[config.mk]
export PLATFORM = asap7
export DESIGN_NAME = cache_arbiter
export DESIGN_NICKNAME = d
export VERILOG_FILES = /design/src/rtl/rv32i_types.sv /design/src/rtl/cache_arbiter.sv
export SDC_FILE = /design/constraint.sdc
export NUM_CORES = 1
export LEC_CHECK = 0
export BUFFER_PORTS_ARGS = -buffer_cell BUFx2_ASAP7_75t_R
export CAP_MARGIN = 30
export CORE_AREA = 2 2 48.6 48.8
export CORNER = WC
export DETAILED_ROUTE_END_ITERATION = 6
export DIE_AREA = 0 0 50.6 50.8
export MAX_ROUTING_LAYER = M5
export PLACE_DENSITY = 0.3
export SLEW_MARGIN = 10
export SYNTH_ARGS = -nofsm -noshare
export SYNTH_HDL_FRONTEND = slang
export SYNTH_SLANG_ARGS = --single-unit
export TNS_END_PERCENT = 10
[constraint.sdc]
# times in ps, capacitances in fF
create_clock -name clk -period 1020 [get_ports clk]
set_clock_uncertainty 10 [all_clocks]
set_input_delay 51 -clock clk [delete_from_list [all_inputs] [get_ports clk]]
set_output_delay 51 -clock clk [all_outputs]
set_load 1 [all_outputs]
[src/rtl/rv32i_types.sv]
// Shared types for the memory-side arbitration logic.
// Holds the arbiter FSM state and grant-side encodings.
package rv32i_types;

    typedef enum logic [1:0] {
        IDLE    = 2'd0,
        SERVE_I = 2'd1,
        SERVE_D = 2'd2
    } arb_state_t;

    typedef enum logic {
        GRANT_I = 1'b0,
        GRANT_D = 1'b1
    } arb_grant_t;

endpackage

[src/rtl/cache_arbiter.sv]
// Arbitrates I-cache fills and D-cache fills/writebacks onto one shared memory port.
// Non-preemptive; simultaneous requests alternate by granting the side not served last.
module cache_arbiter #(
    parameter int unsigned LINE_W = 256,
    parameter int unsigned ADDR_W = 32
) (
    input  logic              clk,
    input  logic              rst,

    input  logic              i_read,
    input  logic [ADDR_W-1:0] i_addr,
    output logic [LINE_W-1:0] i_rdata,
    output logic              i_resp,

    input  logic              d_read,
    input  logic              d_write,
    input  logic [ADDR_W-1:0] d_addr,
    input  logic [LINE_W-1:0] d_wdata,
    output logic [LINE_W-1:0] d_rdata,
    output logic              d_resp,

    output logic              pmem_read,
    output logic              pmem_write,
    output logic [ADDR_W-1:0] pmem_addr,
    output logic [LINE_W-1:0] pmem_wdata,
    input  logic [LINE_W-1:0] pmem_rdata,
    input  logic              pmem_resp,

    output logic [31:0]       perf_i_grants,
    output logic [31:0]       perf_d_grants,
    output logic [31:0]       perf_conflicts
);

    import rv32i_types::*;

    arb_state_t state_q, state_d;
    arb_grant_t last_grant_q;
    arb_grant_t grant_side;
    logic       grant_valid;
    logic       conflict;
    logic       d_req;

    logic [31:0] perf_i_q, perf_d_q, perf_c_q;

    assign d_req = d_read | d_write;

    // State register plus everything that only changes on a grant.
    always_ff @(posedge clk) begin
        if (rst) begin
            state_q      <= IDLE;
            last_grant_q <= GRANT_I;
            perf_i_q     <= 32'd0;
            perf_d_q     <= 32'd0;
            perf_c_q     <= 32'd0;
        end else begin
            state_q <= state_d;
            if (grant_valid) begin
                last_grant_q <= grant_side;
                if (grant_side == GRANT_I) begin
                    perf_i_q <= perf_i_q + 32'd1;
                end else begin
                    perf_d_q <= perf_d_q + 32'd1;
                end
            end
            if (conflict) begin
                perf_c_q <= perf_c_q + 32'd1;
            end
        end
    end

    always_comb begin
        state_d     = state_q;
        grant_valid = 1'b0;
        grant_side  = GRANT_I;
        conflict    = 1'b0;
        case (state_q)
            IDLE: begin
                if (i_read && d_req) begin
                    conflict    = 1'b1;
                    grant_valid = 1'b1;
                    grant_side  = (last_grant_q == GRANT_I) ? GRANT_D : GRANT_I;
                end else if (i_read) begin
                    grant_valid = 1'b1;
                    grant_side  = GRANT_I;
                end else if (d_req) begin
                    grant_valid = 1'b1;
                    grant_side  = GRANT_D;
                end
                if (grant_valid) begin
                    state_d = (grant_side == GRANT_I) ? SERVE_I : SERVE_D;
                end
            end
            SERVE_I, SERVE_D: begin
                // Grant holds until memory completes, whatever the other side does.
                if (pmem_resp) begin
                    state_d = IDLE;
                end
            end
            default: state_d = IDLE;
        endcase
    end

    // Commands depend only on registered state, so nothing is issued from IDLE.
    always_comb begin
        pmem_read  = 1'b0;
        pmem_write = 1'b0;
        pmem_addr  = '0;
        pmem_wdata = '0;
        i_resp     = 1'b0;
        d_resp     = 1'b0;
        case (state_q)
            SERVE_I: begin
                pmem_read = 1'b1;
                pmem_addr = i_addr;
                i_resp    = pmem_resp;
            end
            SERVE_D: begin
                pmem_read  = d_read;
                pmem_write = d_write;
                pmem_addr  = d_addr;
                pmem_wdata = d_wdata;
                d_resp     = pmem_resp;
            end
            default: ;
        endcase
    end

    assign i_rdata = pmem_rdata;
    assign d_rdata = pmem_rdata;

    assign perf_i_grants  = perf_i_q;
    assign perf_d_grants  = perf_d_q;
    assign perf_conflicts = perf_c_q;

endmodule

==> results of run 1 <==
-- cells in the final DEF, fill, tap and decap left out, types with 2 or more instances in the layout --
cell      Yosys  layout
AND2x2       49      49
AND3x1      291     291
AO21x1        4       4
AO22x1       32      32
AOI21x1       7       7
BUFx10        0       2
BUFx16f       0      12
BUFx2       597     718
BUFx3         4       2
BUFx5         0       3
DFFHQNx1     99      98
INVx1       103     101
INVx3         0       4
NAND2x1      14      14
NOR2x1        9       9
NOR3x1        2       2
OA211x2       7       7
OA21x2        2       2
OAI21x1      28      28
OR2x2        22      22
OR3x1        74      74
OR4x1        53      53
OR4x2         2       2
OR5x1        18      18
OR5x2         2       2
XNOR2x1       2       2
XNOR2x2      47      47
-- power by group --
part	total, uW	switching, uW	internal (uW)
Sequential	95.0	2.27	92.5
Clock	103	39.6	62.9
Combinational	120	65.9	51.9
-- layer usage --
metal,share of wire,global-route usage,vias up
M3,0.28,0.101,1488
M2,0.23,0.101,7364
M7,0,-,-
M5,0.18,0.0844,0
M1,-,-,4648
M6,0,-,0
M4,0.31,0.138,1285
-- flip-flops by register name (all words and copies together), names as in the netlist --
signal,count
perf_d_grants,32
perf_i_grants,32
state_q,2
perf_conflicts,32
last_grant_q,1
-- layout make-up --
type | instances | area (um^2) | area share
Multi-Input combinational cell | 669 | 66.7 | 0.390
Tap cell | 431 | 12.6 | 0.0735
Inverter | 103 | 4.58 | 0.0268
Clock buffer | 12 | 3.73 | 0.0218
Clock inverter | 4 | 0.321 | 0.00188
Sequential cell | 99 | 28.9 | 0.169
Timing Repair Buffer | 728 | 54.2 | 0.317
-- final timing paths --
check	slack, ps	endpoint	from
setup / recovery	308	pmem_wdata[143]	state_q[0]$_SDFFE_PP0P_
hold reg to reg	88	perf_conflicts[7]$_SDFFE_PP0P_	perf_conflicts[7]$_SDFFE_PP0P_
hold / removal	36	state_q[1]$_SDFFE_PP0P_	pmem_resp
setup reg to reg	386	perf_conflicts[30]$_SDFFE_PP0P_	state_q[0]$_SDFFE_PP0P_
-- critical path: stages (launching register included) --
cell and delay, ps:
DFFHQNx3 168, BUFx5 113, BUFx6f 99, AND3x1 69, BUFx2 33
-- cell families (layout without fill, tap and decap cells) --
logic type / Yosys count / count (layout)
compound gates: 82 / 82
xor+xnor: 49 / 49
buf+inv: 705 / 847
flops: 99 / 99
simple gates: 538 / 538
-- stage by stage --
step                utilization  setup WS, ps  power (uW)
finish                   0.0791           308         318
global route             0.0791           273         330
CTS                      0.0789           313         323
detailed placement       0.0770           382         221
global placement         0.0767           385         221
floorplan                     -           552         176
==> flow_metrics.env, run 1 <==
export IMPL_fin_cells=2046
export IMPL_hold_viol=0
export IMPL_hold_class="input port to register"
export IMPL_cts_tree="built"
export IMPL_fmax_mhz=1400
export IMPL_die_area_mm2=0.00257
export IMPL_grt_max_degree=98
export IMPL_ios=1482
export IMPL_drv_slew=0
export IMPL_clock_latency_ps=71
export IMPL_syn_area_um2=144
export IMPL_cap_violations=0
export IMPL_dpl_cell_count=2028
export IMPL_post_cts_resized=0
export IMPL_rsz0062_at_grt="no"
export IMPL_worstPathMaxFanout=97
export IMPL_wl_m4_mm=5.65
export IMPL_synth_most_common_cell="BUFx2"
export IMPL_synthTopCellsByArea="BUFx2 (30%), DFFHQNx1 (20%), AND3x1 (18%)"
export IMPL_synth_top_area_cell="BUFx2"
export IMPL_syn_num_nets=2055
export IMPL_tns_ps=0
export IMPL_ys_flop_type="DFFHQNx1"
export IMPL_ff2ff_path_depth=5
export IMPL_m3WireLength_mm=5.26
export IMPL_fin_area_um2=171
export IMPL_nets=2192
export IMPL_synth_comb_area_leader="simple AND/OR/NAND/NOR gates"
export IMPL_arrival_ps=651
export IMPL_htree_levels=3
export IMPL_ant_nets=0
export IMPL_die_w_um=50.6
export IMPL_wl_per_cell_um=9.04
export IMPL_grt_ovfl_total=0
export IMPL_drt_pre_antenna_iters=4
export IMPL_synthTopCellsByCount="BUFx2 (597), AND3x1 (291), INVx1 (103)"
export IMPL_cts_buffers=9
export IMPL_placedInstanceArea_um2=166
export IMPL_holdWs_ps=35.7
export IMPL_max_slew_margin_rel=0.268
export IMPL_area_growth_pct=18.7
export IMPL_ys_seq_area_frac=0.200
export IMPL_avgViaCountPerCell=7.23
export IMPL_peakVddDrop_mv=1.13
export IMPL_numPortBuffers=713
export IMPL_core_mm2=0.00216
export IMPL_cts_sinks=99
export IMPL_endpoint_kind="output port"
export IMPL_routed_wl_mm=18.5
export IMPL_ctsHoldBuffers=0
export IMPL_vias=14785
export IMPL_min_period_over_period=0.698
export IMPL_first_iter_violations=303
export IMPL_cts_setup_buffers=0
export IMPL_fin_crit_ps=712
export IMPL_place_detailed_hpwl_mm=17.1
export IMPL_rows=172
export IMPL_status="finished, final reports clean"
export IMPL_synth_compound_area_frac=0.0698
export IMPL_synthCells=1473
export IMPL_diodes=0
export IMPL_synth_seq_cells=99
export IMPL_ys_async_sr_fraction=0
export IMPL_hold_depth=3
export IMPL_ys_types=28
export IMPL_start_util=0.0667
export IMPL_ctsRootBufferMaster="BUFx16f"
export IMPL_drive_gt1_frac=0.545
export IMPL_clk_path_buf_depth=2
export IMPL_synth_top_area_frac=0.302
export IMPL_drcViolationCount=0
export IMPL_worst_ep_required_time_ps=959
export IMPL_nFillCells=8169
export IMPL_crit_type="register to output port"
export IMPL_clk_pin_slew_worst_paths_ps=19
export IMPL_wl_m2_mm=4.28
export IMPL_avgSynthCellArea_um2=0.0978
export IMPL_grt_pass1_wl_mm=21.0
export IMPL_critPathLaunchType="register"
export IMPL_p_per_area_mw_per_mm2=1860
export IMPL_grt_pass1_vias=12852
export IMPL_synth_xor_xnor_area_share=0.0547
export IMPL_tightest_slew_ps=234
export IMPL_chipHeight_um=50.8
export IMPL_setup_viol=0
export IMPL_synth_adder_area_share=0
export IMPL_synth_simple_gate_area_frac=0.338
export IMPL_synth_warning_count=1
export IMPL_leakagePower_uw=2.44
export IMPL_gp_congestion=0.736
export IMPL_grt_use_total=0.106
No activity file was read; power rests on OpenSTA's default activity.
==> run 2: changes to the inputs <==
clock period = 590 ps   (was 1020 ps; I/O delays follow)
==> run 2 against run 1 <==
Net effect:
- sequential power is 71% higher
- non-clock buffer count is 14 higher
- setup slack worse by 290 ps
- critical endpoint is now pmem_wdata[69]
- highest routed layer unchanged
==> flow_metrics.env, run 2 (synthesis results as in run 1) <==
export IMPL_grt_use_total=0.106
export IMPL_pwr_share_comb=0.378
export IMPL_setup_viol=0
export IMPL_swShare=0.353
export IMPL_drive_gt1_frac=0.549
export IMPL_layout_commonest_cell="BUFx2"
export IMPL_die_area_mm2=0.00257
export IMPL_layout_common_cells="BUFx2 (726), AND3x1 (291), INVx1 (101), DFFHQNx1 (98), OR3x1 (74)"
export IMPL_p_per_area_mw_per_mm2=3160
export IMPL_p_int_uw=349
export IMPL_area_growth_pct=19.4
export IMPL_p_sw_uw=192
export IMPL_max_slew_margin_rel=0.266
export IMPL_vias=14734
export IMPL_cts_tree="built"
export IMPL_avgViaCountPerCell=7.15
export IMPL_endpoint_kind="output port"
export IMPL_cts_buffers=9
export IMPL_clk_pin_slew_worst_paths_ps=21
export IMPL_peakVddDrop_mv=1.26
export IMPL_crit_cells=4
export IMPL_numPortBuffers=713
export IMPL_slowest_stage="DFFHQNx3"
export IMPL_cap_violations=0
export IMPL_grt_pass1_wl_mm=21.0
export IMPL_power_clock_fraction=0.324
export IMPL_grt_pass1_vias=12872
export IMPL_ios=1482
export IMPL_hold_viol=0
export IMPL_path_cells="BUFx3 -> BUFx6f -> AND3x1 -> BUFx2"
export IMPL_fmax_mhz=1760
export IMPL_wl_per_cell_um=8.98
export IMPL_drcViolationCount=0
export IMPL_htree_levels=3
export IMPL_tightest_slew_ps=235
export IMPL_nets=2206
export IMPL_grt_max_degree=88
export IMPL_status="finished, final reports clean"
export IMPL_critPathTopFamily="buffers and inverters"
export IMPL_start_util=0.0667
export IMPL_cts_sinks=99
export IMPL_ff2ff_path_depth=5
export IMPL_ctsHoldBuffers=0
export IMPL_leakagePower_uw=2.44
export IMPL_ant_nets=0
export IMPL_critPathLaunchType="register"
export IMPL_drt_pre_antenna_iters=4
export IMPL_fin_util=0.0796
export IMPL_arrival_ps=528
export IMPL_die_w_um=50.6
export IMPL_tns_ps=0
export IMPL_gp_congestion=0.695
export IMPL_rows=172
export IMPL_first_iter_violations=355
export IMPL_routed_wl_mm=18.5
export IMPL_min_period_over_period=0.962
export IMPL_critPathBufInv=3
export IMPL_diodes=0
export IMPL_pwr_share_seq=0.298
export IMPL_hold_depth=2
export IMPL_crit_type="register to output port"
export IMPL_worstPathMaxFanout=87
export IMPL_core_mm2=0.00216
export IMPL_grt_ovfl_total=0
export IMPL_place_detailed_hpwl_mm=17.2
export IMPL_clock_latency_ps=73
export IMPL_max_stage_delay_ps=108
export IMPL_hold_class="input port to register"
export IMPL_chipHeight_um=50.8
export IMPL_rsz0062_at_grt="no"
export IMPL_ctsRootBufferMaster="BUFx16f"
export IMPL_fin_crit_ps=568
export IMPL_worst_ep_required_time_ps=551
export IMPL_drv_slew=0
export IMPL_clk_path_buf_depth=2
[run 2: repair_timing]
item                       4_1_cts  5_1_grt
hold endpoints to repair         0        0
setup buffers                    0        0
cloned                           0        0
resized for setup                2        3
setup endpoints to repair       68       91
[run 2: metrics by stage]
stage	std cells	power, uW	area, um^2	hold WS, ps	worst slack (ps)
6_report	2060	544	172	12.5	22.4
3_3_place_gp	2044	381	168	49.0	67.2
2_1_floorplan	1473	303	144	37.4	122
3_5_place_dp	2044	380	168	49.0	62.2
5_1_grt	2060	567	172	11.9	1.22
4_1_cts	2060	554	172	10.0	7.82
[run 2: worst paths after layout]
check / from / end / slack [ps]
worst max-delay path: state_q[0]$_SDFFE_PP0P_ / pmem_wdata[69] / 22
worst min-delay path: rst / perf_i_grants[5]$_SDFFE_PP0P_ / 13
worst max register to register: perf_conflicts[6]$_SDFFE_PP0P_ / perf_conflicts[27]$_SDFFE_PP0P_ / 101
worst min register to register: perf_conflicts[4]$_SDFFE_PP0P_ / perf_conflicts[4]$_SDFFE_PP0P_ / 93
[run 2: cell type report]
class | instances | area (um^2)
clock buffer | 10 | 3.32
clock inverter | 6 | 1.05
fill | 8267 | 1990
inverter | 103 | 4.58
multi-input combinational | 669 | 66.8
sequential | 99 | 28.9
tap | 431 | 12.6
timing repair buffer | 742 | 54.8
[run 2: metal layers]
| layer | vias to the layer above | GRT usage | wire length (um) |
|---|---|---|---|
| M3 | 1553 | 0.107 | 5590 |
| M4 | 1273 | 0.133 | 5470 |
| M5 | 0 | 0.0768 | 3010 |
| M2 | 7231 | 0.105 | 4440 |
| M1 | 4677 | - | - |
| M6 | 0 | - | 0 |
| M7 | - | - | 0 |
[run 2: power by group through the flow]
stage / combinational (uW) / clock, uW / sequential, uW
final: 206 / 176 / 162
after global placement: 214 / 0 / 167
after global routing: 220 / 185 / 162
after CTS: 213 / 179 / 162
after detailed placement: 212 / 0 / 167
after floorplan: 137 / 0 / 167
==> run 3: changes to the inputs <==
CTS_BUF_LIST = BUFx8_ASAP7_75t_R   (was not set)
==> run 3 against run 2 <==
Net effect:
- routed wire length barely moved
- clock power shrank 35%
- sequential power barely moved
- final area down 0.80%
- first-iteration DRC count is 3.4% lower
- via count rose by 0.56%
- combinational power barely moved
- critical path type unchanged
- highest routed layer unchanged
==> flow_metrics.env, run 3 (synthesis results as in run 1) <==
export IMPL_core_mm2=0.00216
export IMPL_max_slew_margin_rel=0.277
export IMPL_layout_commonest_cell="BUFx2"
export IMPL_arrival_ps=532
export IMPL_tns_ps=0
export IMPL_status="finished, final reports clean"
export IMPL_area_growth_pct=18.4
export IMPL_drt_pre_antenna_iters=4
export IMPL_nFillCells=8269
export IMPL_p_int_uw=295
export IMPL_endpoint_kind="output port"
export IMPL_numPortBuffers=713
export IMPL_place_detailed_hpwl_mm=17.2
export IMPL_critPathLaunchType="register"
export IMPL_placedInstanceArea_um2=168
export IMPL_diodes=0
export IMPL_min_period_over_period=0.968
export IMPL_ctsRootBufferMaster="BUFx8"
export IMPL_pwr_share_seq=0.334
export IMPL_grt_pass1_vias=12879
export IMPL_ant_nets=0
export IMPL_leakagePower_uw=2.41
export IMPL_cts_sinks=99
export IMPL_rows=172
export IMPL_setup_viol=0
export IMPL_vias=14817
export IMPL_worst_ep_required_time_ps=551
export IMPL_setup_slack_ps=18.9
export IMPL_cts_tree="built"
export IMPL_p_sw_uw=185
export IMPL_power_clock_fraction=0.238
export IMPL_nets=2208
export IMPL_avgViaCountPerCell=7.19
export IMPL_grt_pass1_wl_mm=21.0
export IMPL_grt_use_total=0.106
export IMPL_hold_viol=0
export IMPL_wl_per_cell_um=8.97
export IMPL_routed_wl_mm=18.5
export IMPL_cts_setup_buffers=0
export IMPL_pwr_share_comb=0.428
export IMPL_grt_max_degree=88
export IMPL_tightest_slew_ps=231
export IMPL_crit_type="register to output port"
export IMPL_die_w_um=50.6
export IMPL_cap_violations=0
export IMPL_hold_class="input port to register"
export IMPL_slowest_stage="DFFHQNx3"
export IMPL_total_power_uw=482
export IMPL_fmax_mhz=1750
export IMPL_p_per_area_mw_per_mm2=2820
export IMPL_path_cells="BUFx3 -> BUFx10 -> AND3x1 -> BUFx2"
export IMPL_cts_buffers=9
export IMPL_grt_ovfl_total=0
export IMPL_gp_congestion=0.695
export IMPL_chipHeight_um=50.8
export IMPL_ios=1482
export IMPL_swShare=0.383
export IMPL_clk_path_buf_depth=2
export IMPL_fin_util=0.0789
export IMPL_first_iter_violations=343
export IMPL_rsz0062_at_grt="yes"
export IMPL_die_area_mm2=0.00257
export IMPL_start_util=0.0667
export IMPL_fin_area_um2=171
export IMPL_peakVddDrop_mv=0.907
export IMPL_drv_slew=0
export IMPL_max_stage_delay_ps=112
export IMPL_fin_crit_ps=571
export IMPL_htree_levels=3
export IMPL_drcViolationCount=0
export IMPL_clk_pin_slew_worst_paths_ps=32
export IMPL_drive_gt1_frac=0.549
export IMPL_worstPathMaxFanout=87
export IMPL_layout_common_cells="BUFx2 (728), AND3x1 (291), INVx1 (101), DFFHQNx1 (98), OR3x1 (74)"
export IMPL_clock_latency_ps=85
export IMPL_pre_cts_ws_ps=62.2
run 3: cell types whose count changed in the layout (fill, tap and decap cells not counted), sizes merged:
cell | before | now
BUF | 752 | 753
INV | 107 | 108
run 3: cell type report:
class,instances,area (um^2),area share
Tap cell,431,12.6,0.0737
Timing Repair Buffer,744,55.1,0.323
Multi-Input combinational cell,669,66.8,0.392
Clock inverter,7,1.14,0.00666
Sequential cell,99,28.9,0.169
Inverter,103,4.58,0.0268
Clock buffer,9,1.57,0.00923
run 3: repair_timing:
action | 4_1_cts | 5_1_grt
endpoints found under the hold margin | 3 | 0
endpoints found under the setup margin | 96 | 40
hold buffers | 2 | 0
cloned | 0 | 0
pin swaps | 0 | 0
resized for setup | 5 | 4
run 3: final timing paths:
kind	startpoint	cells after the start	to	slack [ps]
worst max-delay path	state_q[0]$_SDFFE_PP0P_	4	pmem_wdata[69]	19
worst min-delay path	rst	3	perf_i_grants[5]$_SDFFE_PP0P_	20
worst max register to register	perf_conflicts[6]$_SDFFE_PP0P_	5	perf_conflicts[27]$_SDFFE_PP0P_	99
worst min register to register	perf_conflicts[4]$_SDFFE_PP0P_	2	perf_conflicts[4]$_SDFFE_PP0P_	93
run 3: worst max-delay path: cells and delay by family, from the launching register on:
family        cells  cell delay [ps]
flops             1              112
buf+inv           3              198
simple gates      1               64
run 3: routing by layer:
metal / GRT usage / up-vias / part of all wire / wire length, um
M4: 0.133 / 1275 / 0.30 / 5470
M3: 0.107 / 1580 / 0.30 / 5580
M5: 0.0773 / 0 / 0.16 / 3010
M7: - / - / 0 / 0
M1: - / 4681 / - / -
M2: 0.105 / 7281 / 0.24 / 4450
M6: - / 0 / 0 / 0
run 3: power groups by stage:
stage | clock network [uW] | registers, uW | logic [uW]
final | 115 | 161 | 206
after global routing | 123 | 161 | 220
after CTS | 118 | 161 | 213
after detailed placement | 0 | 167 | 212
after global placement | 0 | 167 | 214
after floorplan | 0 | 167 | 137
run 3: per-stage QoR:
stage | instances | hold WS [ps]
floorplan | 1473 | 37.4
global placement | 2044 | 49.0
detailed placement | 2044 | 49.0
CTS | 2062 | 13.7
global route | 2062 | 16.3
finish | 2062 | 19.8
